==> config.mk <==
export PLATFORM = asap7
export DESIGN_NAME = demux_stream_1_n
export DESIGN_NICKNAME = d
export VERILOG_FILES = /design/src/rtl/demux_stream_1_n.sv
export SDC_FILE = /design/constraint.sdc
export NUM_CORES = 1
export LEC_CHECK = 0
export BUFFER_PORTS_ARGS = -buffer_cell BUFx2_ASAP7_75t_R
export CORE_MARGIN = 1.5
export CORE_UTILIZATION = 30
export CORNER = TC
export DETAILED_ROUTE_END_ITERATION = 12
export GPL_ROUTABILITY_DRIVEN = 0
export SYNTH_ARGS = -nofsm -noshare
export SYNTH_HDL_FRONTEND = slang
export SYNTH_SLANG_ARGS = --single-unit
==> constraint.sdc <==
# times in ps, capacitances in fF
create_clock -name clk -period 440 [get_ports clk]
set_clock_uncertainty 20 [all_clocks]
set_input_delay 88 -clock clk [delete_from_list [all_inputs] [get_ports clk]]
set_output_delay 88 -clock clk [all_outputs]
set_load 5 [all_outputs]
==> src/rtl/demux_stream_1_n.sv <==
`default_nettype none
// +--------------------------------------------------------------------------+
// | Module      : demux_stream_1_n                                           |
// | Description : Registered 1:N stream demultiplexer. One tagged word per   |
// |               cycle is accepted on a valid/ready input and routed to     |
// |               exactly one of N destinations. The data bus is shared and  |
// |               out_valid is one-hot. A two-entry buffer (output reg plus  |
// |               skid reg) keeps in_ready a function of registered state.   |
// | Optional    : DEMUX_BCAST_EN adds in_bcast; a broadcast entry is offered |
// |               to all N destinations and retires once every one of them  |
// |               has taken it.                                              |
// | Ports       : clk, rst_n       clock, async active-low reset             |
// |               in_valid/ready   input handshake                          |
// |               in_data, in_sel  word and destination index               |
// |               in_bcast         broadcast flag (DEMUX_BCAST_EN only)     |
// |               out_valid[N]     one-hot destination valid                |
// |               out_ready[N]     per-destination ready                    |
// |               out_data,out_sel word and index in the output reg         |
// |               sel_err          pulse: out-of-range word discarded       |
// | Revision    : 1.0 - initial release                                      |
// +--------------------------------------------------------------------------+
module demux_stream_1_n #(
  parameter int WIDTH = 32,
  parameter int SEL_W = 3,
  parameter int N     = 8
) (
  input  logic             clk,
  input  logic             rst_n,
  input  logic             in_valid,
  output logic             in_ready,
  input  logic [WIDTH-1:0] in_data,
  input  logic [SEL_W-1:0] in_sel,
`ifdef DEMUX_BCAST_EN
  input  logic             in_bcast,
`endif
  output logic [N-1:0]     out_valid,
  input  logic [N-1:0]     out_ready,
  output logic [WIDTH-1:0] out_data,
  output logic [SEL_W-1:0] out_sel,
  output logic             sel_err
);

  typedef enum logic [1:0] {
    ST_EMPTY = 2'd0,
    ST_ONE   = 2'd1,
    ST_TWO   = 2'd2
  } occ_e;

  // N widened by one bit so the range compare is exact even when N == 2**SEL_W.
  localparam logic [SEL_W:0] N_EXT = (SEL_W+1)'(N);

  occ_e             occ_q, occ_d;
  logic [WIDTH-1:0] out_data_q, out_data_d;
  logic [SEL_W-1:0] out_sel_q, out_sel_d;
  logic [WIDTH-1:0] skid_data_q, skid_data_d;
  logic [SEL_W-1:0] skid_sel_q, skid_sel_d;
`ifdef DEMUX_BCAST_EN
  logic             out_bcast_q, out_bcast_d;
  logic             skid_bcast_q, skid_bcast_d;
  logic [N-1:0]     done_q, done_d;
`endif

  logic         occupied;
  logic         in_range;
  logic         accept;
  logic         drain;
  logic [N-1:0] hit;

  assign occupied = (occ_q != ST_EMPTY);
  assign in_range = ({1'b0, out_sel_q} < N_EXT);
  assign in_ready = (occ_q != ST_TWO);
  assign accept   = in_valid & in_ready;
  assign out_data = out_data_q;
  assign out_sel  = out_sel_q;
  assign hit      = out_valid & out_ready;

  // Destination decode, driven purely from registered state.
  always_comb begin
    out_valid = '0;
`ifdef DEMUX_BCAST_EN
    if (occupied && out_bcast_q) begin
      out_valid = ~done_q;
    end else begin
      for (int i = 0; i < N; i++) begin
        out_valid[i] = occupied && in_range && (out_sel_q == SEL_W'(i));
      end
    end
`else
    for (int i = 0; i < N; i++) begin
      out_valid[i] = occupied && in_range && (out_sel_q == SEL_W'(i));
    end
`endif
  end

  // An out-of-range word has no consumer, so it retires unconditionally in
  // the cycle it sits in the output reg; that same cycle flags sel_err.
  always_comb begin
`ifdef DEMUX_BCAST_EN
    if (out_bcast_q) begin
      drain   = occupied && (&(done_q | hit));
      sel_err = 1'b0;
    end else begin
      drain   = occupied && (!in_range || (|hit));
      sel_err = occupied && !in_range;
    end
`else
    drain   = occupied && (!in_range || (|hit));
    sel_err = occupied && !in_range;
`endif
  end

  // Occupancy and datapath next-state.
  always_comb begin
    occ_d       = occ_q;
    out_data_d  = out_data_q;
    out_sel_d   = out_sel_q;
    skid_data_d = skid_data_q;
    skid_sel_d  = skid_sel_q;
`ifdef DEMUX_BCAST_EN
    out_bcast_d  = out_bcast_q;
    skid_bcast_d = skid_bcast_q;
    // Every load into the output reg coincides with a drain (or with EMPTY,
    // where done is already clear), so clearing on drain covers "clear on load".
    done_d       = drain ? '0 : (done_q | hit);
`endif
    case (occ_q)
      ST_EMPTY: begin
        if (accept) begin
          out_data_d = in_data;
          out_sel_d  = in_sel;
`ifdef DEMUX_BCAST_EN
          out_bcast_d = in_bcast;
`endif
          occ_d      = ST_ONE;
        end
      end
      ST_ONE: begin
        if (drain && accept) begin
          out_data_d = in_data;
          out_sel_d  = in_sel;
`ifdef DEMUX_BCAST_EN
          out_bcast_d = in_bcast;
`endif
        end else if (drain) begin
          occ_d = ST_EMPTY;
        end else if (accept) begin
          skid_data_d = in_data;
          skid_sel_d  = in_sel;
`ifdef DEMUX_BCAST_EN
          skid_bcast_d = in_bcast;
`endif
          occ_d       = ST_TWO;
        end
      end
      ST_TWO: begin
        if (drain) begin
          out_data_d = skid_data_q;
          out_sel_d  = skid_sel_q;
`ifdef DEMUX_BCAST_EN
          out_bcast_d = skid_bcast_q;
`endif
          occ_d      = ST_ONE;
        end
      end
      default: begin
        occ_d = ST_EMPTY;
      end
    endcase
  end

  always_ff @(posedge clk or negedge rst_n) begin
    if (!rst_n) begin
      occ_q       <= ST_EMPTY;
      out_data_q  <= '0;
      out_sel_q   <= '0;
      skid_data_q <= '0;
      skid_sel_q  <= '0;
`ifdef DEMUX_BCAST_EN
      out_bcast_q  <= 1'b0;
      skid_bcast_q <= 1'b0;
      done_q       <= '0;
`endif
    end else begin
      occ_q       <= occ_d;
      out_data_q  <= out_data_d;
      out_sel_q   <= out_sel_d;
      skid_data_q <= skid_data_d;
      skid_sel_q  <= skid_sel_d;
`ifdef DEMUX_BCAST_EN
      out_bcast_q  <= out_bcast_d;
      skid_bcast_q <= skid_bcast_d;
      done_q       <= done_d;
`endif
    end
  end

endmodule
`default_nettype wire

-- Word-level counts from Yosys, hierarchy flattened
Index checks and enable logic that the tools add are counted.
- add/subtract/negate cells: 0
- multiply operators: 0
- divide/modulo/power cells: 0
- magnitude comparators: 0
- eq/ne operators: 15
- shift operators: 0
- muxes and demuxes: 14
- bitwise operators: 4
- reductions and logical operators: 18
- operators with widths (kind ; count):
    2-to-1 mux 32 bit ; 3
    case mux 32 bit (3 select lines) ; 1
    equality test 3 bit (second input constant) ; 4
    AND reduction 4 bit ; 3
    logical AND 1 bit ; 10
    2-to-1 mux 2 bit ; 5
    != test 2 bit (second input constant) ; 5
    2-to-1 mux 3 bit ; 3
    case mux 3 bit (3 select lines) ; 1
    bitwise AND 8 bit ; 1
    OR reduction 8 bit ; 1
    equality test 3 x 2 -> 1 bit (second input constant) ; 2
    case mux 2 bit (3 select lines) ; 1
    equality test 3 x 1 -> 1 bit (second input constant) ; 1
    zero test 3 bit ; 1
    != test 3 bit (second input constant) ; 1
    nonzero test 3 bit ; 1
    equality test 2 x 1 -> 1 bit (second input constant) ; 1
    equality test 2 bit (second input constant) ; 1
    zero test 2 bit ; 1
    inverter 1 bit ; 2
    nonzero test 2 bit ; 1
    bitwise AND 1 bit ; 1
- register bits after elaboration: 72
- latch bits: 0
- bits in writable memories: 0
- ROM bits: 0
- bits of input ports: 46
- output and inout port bits: 45
- logic and storage cells: 56
- memories kept: 0

-- Longest topological paths before layout
Gate-level depths: netlist of run 1.
- depth in word-level cells: 8
- gate-level depth with buffers: 9
- mapped depth without buffers: 6

-- Worst setup path after synthesis of run 1
OpenSTA, ideal clock, no wires.
- path type: flip-flop to flip-flop
- from: register out_sel_q[0] (netlist: out_sel[0])
- to: register out_data_q[22] (netlist: out_data[22])
- setup time: 28.2 ps
- arrival time: 324.4 ps
- data required time: 391.8 ps
- slack: 67.4 ps
- stages on the path, launching flop included: 9
- path buffers: 3
- period minus slack after synthesis: 372.6 ps
- cells stage by stage: DFFASRHQNx1 -> BUFx6f -> BUFx6f -> OA211x2 -> OR4x2 -> NAND2x1 -> AOI211x1 -> BUFx6f -> AOI221x1
- longest elaborated chain between the ends: 8
- elaborated cells on any way between the ends: 23
- classes of those cells: 9 x eq/ne; 1 x bitwise; 13 x reduce/logical
- ends and longest elaborated chain (element ; line ; RTL):
    from (decl) ; 54 ; logic [SEL_W-1:0] out_sel_q, out_sel_d;
    from (signal assigned) ; 186 ; out_sel_q <= out_sel_d;
    equality test 3 x 1 -> 1 bit (tied with other cells) ; 90 ; out_valid[i] = occupied && in_range && (out_sel_q == SEL_W'(i));
    logical AND 1 bit ; 90 ;
    bitwise AND 8 bit * ; 75 ; assign hit = out_valid & out_ready;
    OR reduction 8 bit * ; 107 ; drain = occupied && (!in_range || (|hit));
    logical AND 1 bit * ; 107 ;
    logical AND 1 bit ; 138 ; if (drain && accept) begin
    != test 2 bit (no line) ; - ;
    AND reduction 4 bit (no line) * ; - ;
    to (signal assigned) ; 185 ; out_data_q <= out_data_d;
    to (decl) ; 53 ; logic [WIDTH-1:0] out_data_q, out_data_d;
Mark *: on every way between the ends. The rest lies on a longest branch, timed or not.
A chain may end at the register's enable or synchronous reset.

-- Worst setup path after layout of run 1
- from: register occ_q[1]
- to: output port out_valid[7]
- longest elaborated chain between the ends: 2
- ends and longest elaborated chain (element ; line ; RTL):
    from (decl) ; 52 ; occ_e occ_q, occ_d;
    from (signal assigned) ; 173 ; occ_q <= ST_EMPTY;
    from (signal assigned) ; 184 ; occ_q <= occ_d;
    nonzero test 2 bit ; 69 ; assign occupied = (occ_q != ST_EMPTY);
    logical AND 1 bit ; 90 ;
    to (decl) ; 36 ; output logic [N-1:0] out_valid,
Every way passes these cells.

==> results of run 1 <==
logic make-up after synthesis:
family	count (synthesis)
and+or+nand+nor	96
AOI/OAI and AO/OA	114
other	2
DFF	72
buffers and inverters	112
sequential cells by signal (all words and copies together), names as in the netlist:
name	count
skid_sel_q	3
skid_data_q	32
occ_q	2
out_sel	3
out_data	32
metal layers:
metal / wire length [um] / part of all wire / up-vias
M7: 0 / 0 / -
M6: 0 / 0 / 0
M5: 61 / 0.044 / 0
M4: 146 / 0.11 / 58
M3: 611 / 0.45 / 297
M2: 553 / 0.40 / 2415
M1: - / - / 1578
power groups by stage:
stage               clock network (W)  logic (W)  registers [W]
finish                       0.000123   0.000575       0.000420
global route                 0.000133   0.000609       0.000427
CTS                          0.000126   0.000581       0.000421
detailed placement                  0   0.000579       0.000426
global placement                    0   0.000571       0.000425
floorplan                           0   0.000498       0.000403
critical path: cells and delay by family (launching register included):
family,cells,cell delay (ps)
buffers and inverters,2,37
flip-flops,1,83
AND/OR/NAND/NOR,2,114
cells in the final DEF, fill, tap and decap left out:
master / synthesis / routed
AND2x4: 1 / 1
BUFx3: 0 / 8
NAND2x1: 7 / 7
OR4x1: 2 / 2
BUFx8: 0 / 1
BUFx2: 28 / 92
AND4x1: 3 / 3
BUFx6f: 6 / 1
INVx1: 77 / 77
AO32x1: 35 / 35
BUFx4: 0 / 9
AO221x1: 1 / 1
OR4x2: 2 / 2
AND3x1: 30 / 30
BUFx10: 0 / 2
AOI221x1: 11 / 11
DFFASRHQNx1: 72 / 72
INVx5: 1 / 1
NOR2x1: 37 / 37
AOI211x1: 25 / 25
TIEHIx1: 1 / 72
AOI21x1: 1 / 1
AND2x2: 14 / 14
AO21x1: 36 / 36
OA211x2: 5 / 5
TIELOx1: 1 / 1
worst min path at each step:
stage,startpoint,endpoint,slack [ps],depth (start not counted)
floorplan,out_data[0],out_data[0],41,1
global placement,out_data[18],out_data[18],44,1
detailed placement,out_data[13],out_data[13],43,1
CTS,in_data[9],skid_data_q[9],23,2
global route,in_data[27],skid_data_q[27],21,2
finish,in_data[29],skid_data_q[29],25,2
final cells by class:
| cell class | count | area [um2] | area share |
|---|---|---|---|
| clock buffer | 14 | 1.52 | 0.0219 |
| tie | 73 | 3.19 | 0.0461 |
| timing repair buffer | 99 | 7.54 | 0.109 |
| multi-input combinational | 210 | 23.3 | 0.336 |
| tap | 100 | 2.92 | 0.0421 |
| inverter | 78 | 3.47 | 0.0501 |
| sequential | 72 | 27.3 | 0.394 |
per-stage QoR:
step | std cells | area, um2 | power (W)
2_1_floorplan | 467 | 60.2 | 0.000901
3_3_place_gp | 632 | 67.7 | 0.000996
3_5_place_dp | 632 | 67.7 | 0.00100
4_1_cts | 646 | 69.2 | 0.00113
5_1_grt | 646 | 69.2 | 0.00117
6_report | 646 | 69.2 | 0.00112
==> results.ini, run 1 <==
[status]
status=complete, no violations

[grt]
grt_max_degree=41
top_usage_layer=M2
grt_pass1_vias=4111
grtUsageTotal=0.0598
grtUsagem3=0.108
m2_usage=0.140
overflow=0
grt_pass1_wl_mm=2.18
use_m4=0.0233

[synthesis]
synthArstFlopShare=1.00
ys_top_cells_by_count=77 x INVx1, 72 x DFFASRHQNx1, 37 x NOR2x1
yosysMostFrequentCell=INVx1
ys_seq_elements=72
synthXorXnorAreaFrac=0
synthTopCellsByArea=DFFASRHQNx1 48%, AOI211x1 7.7%, AO32x1 7.2%
syn_inst=396
yosysTopAreaCell=DFFASRHQNx1
synth_compound_area_frac=0.258
ys.flop_type=DFFASRHQNx1
synth-adder-area-share=0
yosysWarningCount=1
yosysTopAreaCellShare=0.478
yosys.area_share.simple=0.151
ys_seq_area_frac=0.478
synthesis.area_um2=57.1
synth_comb_area_leader=compound AO/OA/AOI/OAI gates
yosysUniqueCellTypes=22
synth_area_per_cell_um2=0.144

[cts]
path_clk_slew_ps=22
cts_hold_buffers=0
clock_sinks=72
cts_tree=built
postCtsSetupBuffers=0
cts-root-to-sink-buffers=2
cts_resized=0
cts_root_buf=BUFx4
cts_max_level=3
numCtsBuffers=9
clk_latency_ps=62

[critical_path]
worstRegToRegCells=6
r2r_start=occ_q[1]
slowest_stage=DFFASRHQNx1
arrival_ps=300
cp.required_ps=332
slowest_delay_ps=83
start_kind=flip-flop
endpoint_kind=output port
r2r_slack_ps=50
r2r_end=occ_q[0]
cp_max_fo=28
path_class=reg2out
crit_path_start=occ_q[1]
crit_chain=AND2x2, OR4x1, INVx1, BUFx2
critPathCapture=out_valid[7]

[timing]
worst_pin_slew_ps=172
fin_crit_ps=408
setup_viol=0
layout_setup_ws_ps=32.2
slew_violations=0
post-route-period-util=0.927
timing.fmax_mhz=2450
rsz0062_at_grt=no
tns_ps=0
hold_violations=0
slew_headroom=0.464
fin_hold_ws_ps=24.9

[die]
fp.dieArea_um2=282
io_pins=91
die_width_um=16.8
die_h_um=16.8
core_um2=186
placementRows=50
start_util=0.307

[power]
ir_worst_vdd_mv=3.77
netSwitchingPower_w=0.000496
power_frac_clock=0.110
p_seq_frac=0.376
comb_power_share=0.514
p_leak_nw=41.1
intPower_w=0.000623
switching_share=0.443
power_per_cell_area_nw_per_um2=16200

[route]
wl_per_cell_um=2.13
drt-vias-per-instance=6.73
drtAntennaViolNets=0
drc=0
vias=4348
first_iter_violations=120
drt-total-wl_mm=1.37
first_pass_iters=3

[finish]
syn2layout_area_growth_pct=21.3
antenna_cells=0
final_util=0.372
fin_nets=589
drive_above_1_share=0.249
n_fill_cell=934

[min_path]
worstHoldPathType=in2reg

[placement]
portBuffers=89
dp_slack_ps=50.4
dp_hpwl_um=944

[run]
drv_cap=0

Power figures use the tool's default switching activity.
==> inputs of run 2 (changes only) <==
==> constraint.sdc (replaced) <==
# times in ps, capacitances in fF
create_clock -name clk -period 440 [get_ports clk]
set_clock_uncertainty 20 [all_clocks]
set_input_delay 88 -clock clk [delete_from_list [all_inputs] [get_ports clk]]
set_output_delay 88 -clock clk [all_outputs]
set_load 1 [all_outputs]
==> run 2 against run 1 <==
Net effect: maximum frequency grew 1.2%; final cell count increased by 0.46%; worst setup slack better by 5.0 ps; register-to-register slack got worse by 2 ps; critical path depth did not move; sequential share of layout area is 0.28 points lower; first-iteration DRC count is 18% lower; sequential power about the same; global-route usage up 0.054 points; non-clock buffer count is 1 higher; clock-buffer cell count is 1 lower; clock power increased by 18%.
==> results.ini, run 2 (synthesized netlist as in run 1, its figures left out) <==
[critical_path]
start_kind=flip-flop
r2r_start=out_sel[1]
path_class=reg2out
cp_max_fo=28  ; unchanged
r2r_slack_ps=48  ; -2 ps
arrival_ps=295  ; -5 ps
r2r_end=occ_q[0]
worstRegToRegCells=6  ; unchanged
endpoint_kind=output port
cp.required_ps=332  ; about the same

[grt]
grt_pass1_wl_mm=2.19  ; +0.83%
grtUsageTotal=0.0603  ; +0.000537
grt_pass1_vias=4153  ; +1.0%
grt_max_degree=41  ; unchanged
overflow=0  ; unchanged

[timing]
worst_pin_slew_ps=175  ; +3.55 ps
setup_viol=0  ; unchanged
post-route-period-util=0.915  ; -0.0113
hold_violations=0  ; unchanged
slew_violations=0  ; unchanged
fin_crit_ps=403  ; -4.98 ps
rsz0062_at_grt=no
timing.fmax_mhz=2480  ; +1.2%
slew_headroom=0.453  ; -0.0111
tns_ps=0  ; unchanged

[finish]
final_common_cell=BUFx2
syn2layout_area_growth_pct=22.2
layout_common_cells=89 x BUFx2, 77 x INVx1, 72 x DFFASRHQNx1, 72 x TIEHIx1, 37 x NOR2x1
n_fill_cell=930  ; -0.43%
drive_above_1_share=0.253  ; +0.00410
multi_input_area_um2=23.3  ; unchanged
antenna_cells=0  ; unchanged
fin_nets=590  ; +0.17%
seqCellArea_um2=27.3  ; unchanged
stdcell_count=649  ; +0.46%

[placement]
dp_cells=633  ; +0.16%
portBuffers=89  ; unchanged
dp_hpwl_um=950  ; +0.58%

[cts]
clock_sinks=72  ; unchanged
path_clk_slew_ps=25  ; +2 ps
clk_latency_ps=64  ; +2 ps
cts_resized=0  ; unchanged
cts_hold_buffers=0  ; unchanged
numCtsBuffers=9  ; unchanged
cts_max_level=3  ; unchanged
postCtsSetupBuffers=0  ; unchanged
cts-root-to-sink-buffers=2  ; unchanged
cts_tree=built
cts_root_buf=BUFx4

[die]
fp.dieArea_um2=282  ; unchanged
placementRows=50  ; unchanged
io_pins=91  ; unchanged
core_um2=186  ; unchanged
die_width_um=16.8  ; unchanged
start_util=0.307  ; unchanged
die_h_um=16.8  ; unchanged

[route]
first_pass_iters=3  ; unchanged
vias=4325  ; -0.53%
wl_per_cell_um=2.13  ; +0.26%
drt-vias-per-instance=6.66  ; -0.99%
drc=0  ; unchanged
drt-total-wl_mm=1.38  ; +0.73%
drtAntennaViolNets=0  ; unchanged
first_iter_violations=99  ; -18%

[min_path]
worstHoldStart=in_data[17]
worstHoldPathType=in2reg
min_path_cells=2  ; unchanged
min_to=skid_data_q[17]

[power]
ir_worst_vdd_mv=2.94  ; -22%
p_leak_nw=41.9  ; +1.8%
power_per_cell_area_nw_per_um2=15100  ; -6.4%

[run]
drv_cap=0  ; unchanged

[status]
status=complete, no violations

[run 2: layout make-up]
| type | count | area share |
|---|---|---|
| Tap cell | 100 | 0.0418 |
| Clock inverter | 3 | 0.00356 |
| Sequential cell | 72 | 0.392 |
| Multi-Input combinational cell | 210 | 0.334 |
| Tie cell | 73 | 0.0458 |
| Clock buffer | 13 | 0.0241 |
| Timing Repair Buffer | 100 | 0.109 |
| Inverter | 78 | 0.0498 |
[run 2: where the power goes]
group          switching (W)  leakage (nW)  internal (W)
combinational       0.000269          26.5      0.000221
clock              0.0000708          2.45     0.0000738
sequential         0.0000792          12.9      0.000340
[run 2: worst max path at each step]
stage / from / depth (start not counted) / to
6_report: occ_q[1] / 4 / in_ready
5_1_grt: occ_q[1] / 4 / in_ready
4_1_cts: occ_q[1] / 5 / out_valid[3]
3_5_place_dp: out_sel[1] / 6 / occ_q[0]
3_3_place_gp: out_sel[1] / 6 / occ_q[0]
2_1_floorplan: out_sel[0] / 8 / out_data[22]
[run 2: worst max-delay path: stages (launching register included)]
cell and delay (ps):
DFFASRHQNx1 84, INVx1 55, AND2x4 51, INVx1 14, BUFx2 22
[run 2: metrics by stage]
stage	util	area [um2]	total power [W]	setup slack, ps	hold WS (ps)
global route	0.375	69.7	0.00111	22.6	17.9
finish	0.375	69.7	0.00105	37.2	22.8
floorplan	-	60.2	0.000816	67.5	40.7
detailed placement	0.365	67.8	0.000920	54.2	42.8
global placement	0.365	67.8	0.000913	61.0	43.2
CTS	0.375	69.7	0.00107	33.4	20.6
[run 2: layer usage]
metal	GRT usage	vias up	wire [um]
M3	0.112	272	631
M2	0.142	2417	560
M5	0.0220	2	60
M6	0	0	0
M1	-	1582	-
M7	0	-	0
M4	0.0199	52	130
==> inputs of run 3 (changes only) <==
--- a/config.mk
+++ b/config.mk
@@ -6,11 +6,14 @@
 export NUM_CORES = 1
 export LEC_CHECK = 0
 export BUFFER_PORTS_ARGS = -buffer_cell BUFx2_ASAP7_75t_R
+export CELL_PAD_IN_SITES_DETAIL_PLACEMENT = 0
+export CELL_PAD_IN_SITES_GLOBAL_PLACEMENT = 1
 export CORE_MARGIN = 1.5
 export CORE_UTILIZATION = 30
 export CORNER = TC
 export DETAILED_ROUTE_END_ITERATION = 12
 export GPL_ROUTABILITY_DRIVEN = 0
+export PLACE_DENSITY_LB_ADDON = 0.1
 export SYNTH_ARGS = -nofsm -noshare
 export SYNTH_HDL_FRONTEND = slang
 export SYNTH_SLANG_ARGS = --single-unit
==> run 3 against run 2 <==
Net effect: clock power down 6%; final cell count unchanged; combinational power is essentially flat; critical path type unchanged; non-clock buffer count unchanged; die area unchanged; wire length increased by 4.9%; utilization down 0.11 points; sequential share of layout area increased by 0.11 points.
==> results.ini, run 3 (synthesized netlist as in run 1, its figures left out) <==
[cts]
cts_resized=0  ; unchanged
postCtsSetupBuffers=0  ; unchanged
cts_root_buf=BUFx4
cts-root-to-sink-buffers=2  ; unchanged
clk_latency_ps=63  ; about the same
path_clk_slew_ps=25  ; about the same
cts_tree=built
cts_hold_buffers=0  ; unchanged
numCtsBuffers=9  ; unchanged
cts_max_level=3  ; unchanged
clock_sinks=72  ; unchanged

[timing]
timing.fmax_mhz=2460  ; -1.1%
tns_ps=0  ; unchanged
layout_setup_ws_ps=32.7  ; -4.55 ps
hold_violations=0  ; unchanged
rsz0062_at_grt=no
worst_pin_slew_ps=191  ; +15.4 ps
fin_crit_ps=407  ; +4.55 ps
setup_viol=0  ; unchanged
post-route-period-util=0.926  ; +0.0103
slew_headroom=0.405  ; -0.0481
slew_violations=0  ; unchanged

[route]
wl_per_cell_um=2.24  ; +4.9%
drc=0  ; unchanged
drtAntennaViolNets=0  ; unchanged
routed.top_layer=M5
wl_m2_um=621  ; +11%
first_pass_iters=4  ; +1
vias=4305  ; -0.46%
routed-wl-m4_um=124  ; -4.6%
drt-total-wl_mm=1.45  ; +4.9%
first_iter_violations=100  ; +1.0%
drt-vias-per-instance=6.63  ; -0.46%
wl_m3_um=656  ; +4.0%

[critical_path]
r2r_start=out_sel[1]
arrival_ps=299  ; +5 ps
endpoint_kind=output port
cp_max_fo=26  ; -7.1%
r2r_end=occ_q[0]
worstRegToRegCells=6  ; unchanged
start_kind=flip-flop
path_class=reg2out
r2r_slack_ps=52  ; +4 ps
crit_path_start=occ_q[1]
cp.required_ps=332  ; about the same
critPathCapture=out_valid[7]

[die]
die_width_um=16.8  ; unchanged
io_pins=91  ; unchanged
start_util=0.307  ; unchanged
core_um2=186  ; unchanged
placementRows=50  ; unchanged
fp.dieArea_um2=282  ; unchanged
die_h_um=16.8  ; unchanged

[finish]
multi_input_area_um2=23.3  ; unchanged
antenna_cells=0  ; unchanged
final_common_cell=BUFx2
n_fill_cell=1000  ; +7.5%
seqCellArea_um2=27.3  ; unchanged
syn2layout_area_growth_pct=21.8
layout_common_cells=89 x BUFx2, 77 x INVx1, 72 x DFFASRHQNx1, 72 x TIEHIx1, 37 x NOR2x1
drive_above_1_share=0.253  ; unchanged
fin_nets=590  ; unchanged

[min_path]
worstHoldPathType=in2async

[placement]
dp_hpwl_um=933  ; -1.7%
portBuffers=89  ; unchanged
dp_slack_ps=51.3  ; -2.82 ps

[power]
power_frac_clock=0.130  ; -0.007
switching_share=0.402  ; +0.00520
p_leak_nw=41.5  ; -0.86%
intPower_w=0.000627  ; -1.4%
power_per_cell_area_nw_per_um2=15100  ; -0.25%
power_w=0.00105  ; -0.54%
netSwitchingPower_w=0.000422  ; +0.76%
comb_power_share=0.469  ; +0.004
ir_worst_vdd_mv=3.32  ; +13%
p_seq_frac=0.401  ; +0.003

[grt]
grtUsageTotal=0.0626  ; +0.00225
grt_pass1_vias=4015  ; -3.3%
overflow=0  ; unchanged
grt_max_degree=73  ; +78%
grt_pass1_wl_mm=2.23  ; +1.5%

[run]
drv_cap=0  ; unchanged

[status]
status=complete, no violations

## run 3: cell count changes in the layout (fill, tap and decap cells not counted)
cell | before | now
INVx3 | 1 | 3
BUFx6f | 1 | 2
INVx4 | 2 | 1
BUFx10 | 3 | 1
## run 3: worst min-delay path by stage
stage	start	to	slack, ps	cells past startpoint
3_5_place_dp	out_data[20]	out_data[20]	43	1
5_1_grt	in_data[27]	skid_data_q[27]	18	2
2_1_floorplan	out_data[0]	out_data[0]	41	1
4_1_cts	in_data[27]	skid_data_q[27]	20	2
6_report	rst_n	out_data[1]	10	2
3_3_place_gp	out_data[6]	out_data[6]	44	1
## run 3: per-stage QoR
stage | utilization | area [um2] | std cells | hold WS (ps)
2_1_floorplan | - | 60.2 | 467 | 40.7
3_3_place_gp | 0.364 | 67.7 | 633 | 43.6
3_5_place_dp | 0.364 | 67.7 | 633 | 42.8
4_1_cts | 0.374 | 69.5 | 649 | 19.7
5_1_grt | 0.374 | 69.5 | 649 | 17.6
6_report | 0.374 | 69.5 | 649 | 10.0
## run 3: worst max-delay path, cell delays in order (launching register included)
cell         delay [ps]
DFFASRHQNx1          85
AND2x2               36
BUFx3                39
OR4x1                46
INVx1                10
BUFx2                19
## run 3: cell type report
class,count,share of cell area
tie,73,0.0459
tap,100,0.0420
clock inverter,4,0.00441
sequential,72,0.393
clock buffer,12,0.0212
multi-input combinational,210,0.335
inverter,78,0.0499
timing repair buffer,100,0.109
## run 3: power by group through the flow
stage / clock network (W) / registers, W / logic (W)
6_report: 0.000137 / 0.000420 / 0.000492
5_1_grt: 0.000147 / 0.000427 / 0.000525
3_3_place_gp: 0 / 0.000426 / 0.000496
2_1_floorplan: 0 / 0.000403 / 0.000413
4_1_cts: 0.000141 / 0.000420 / 0.000500
3_5_place_dp: 0 / 0.000426 / 0.000498
## run 3: routing by layer
layer | vias to the layer above | GRT usage
M1 | 1582 | -
M2 | 2402 | 0.150
M3 | 269 | 0.116
M4 | 52 | 0.0217
M5 | 0 | 0.0187
M6 | 0 | 0
M7 | - | 0
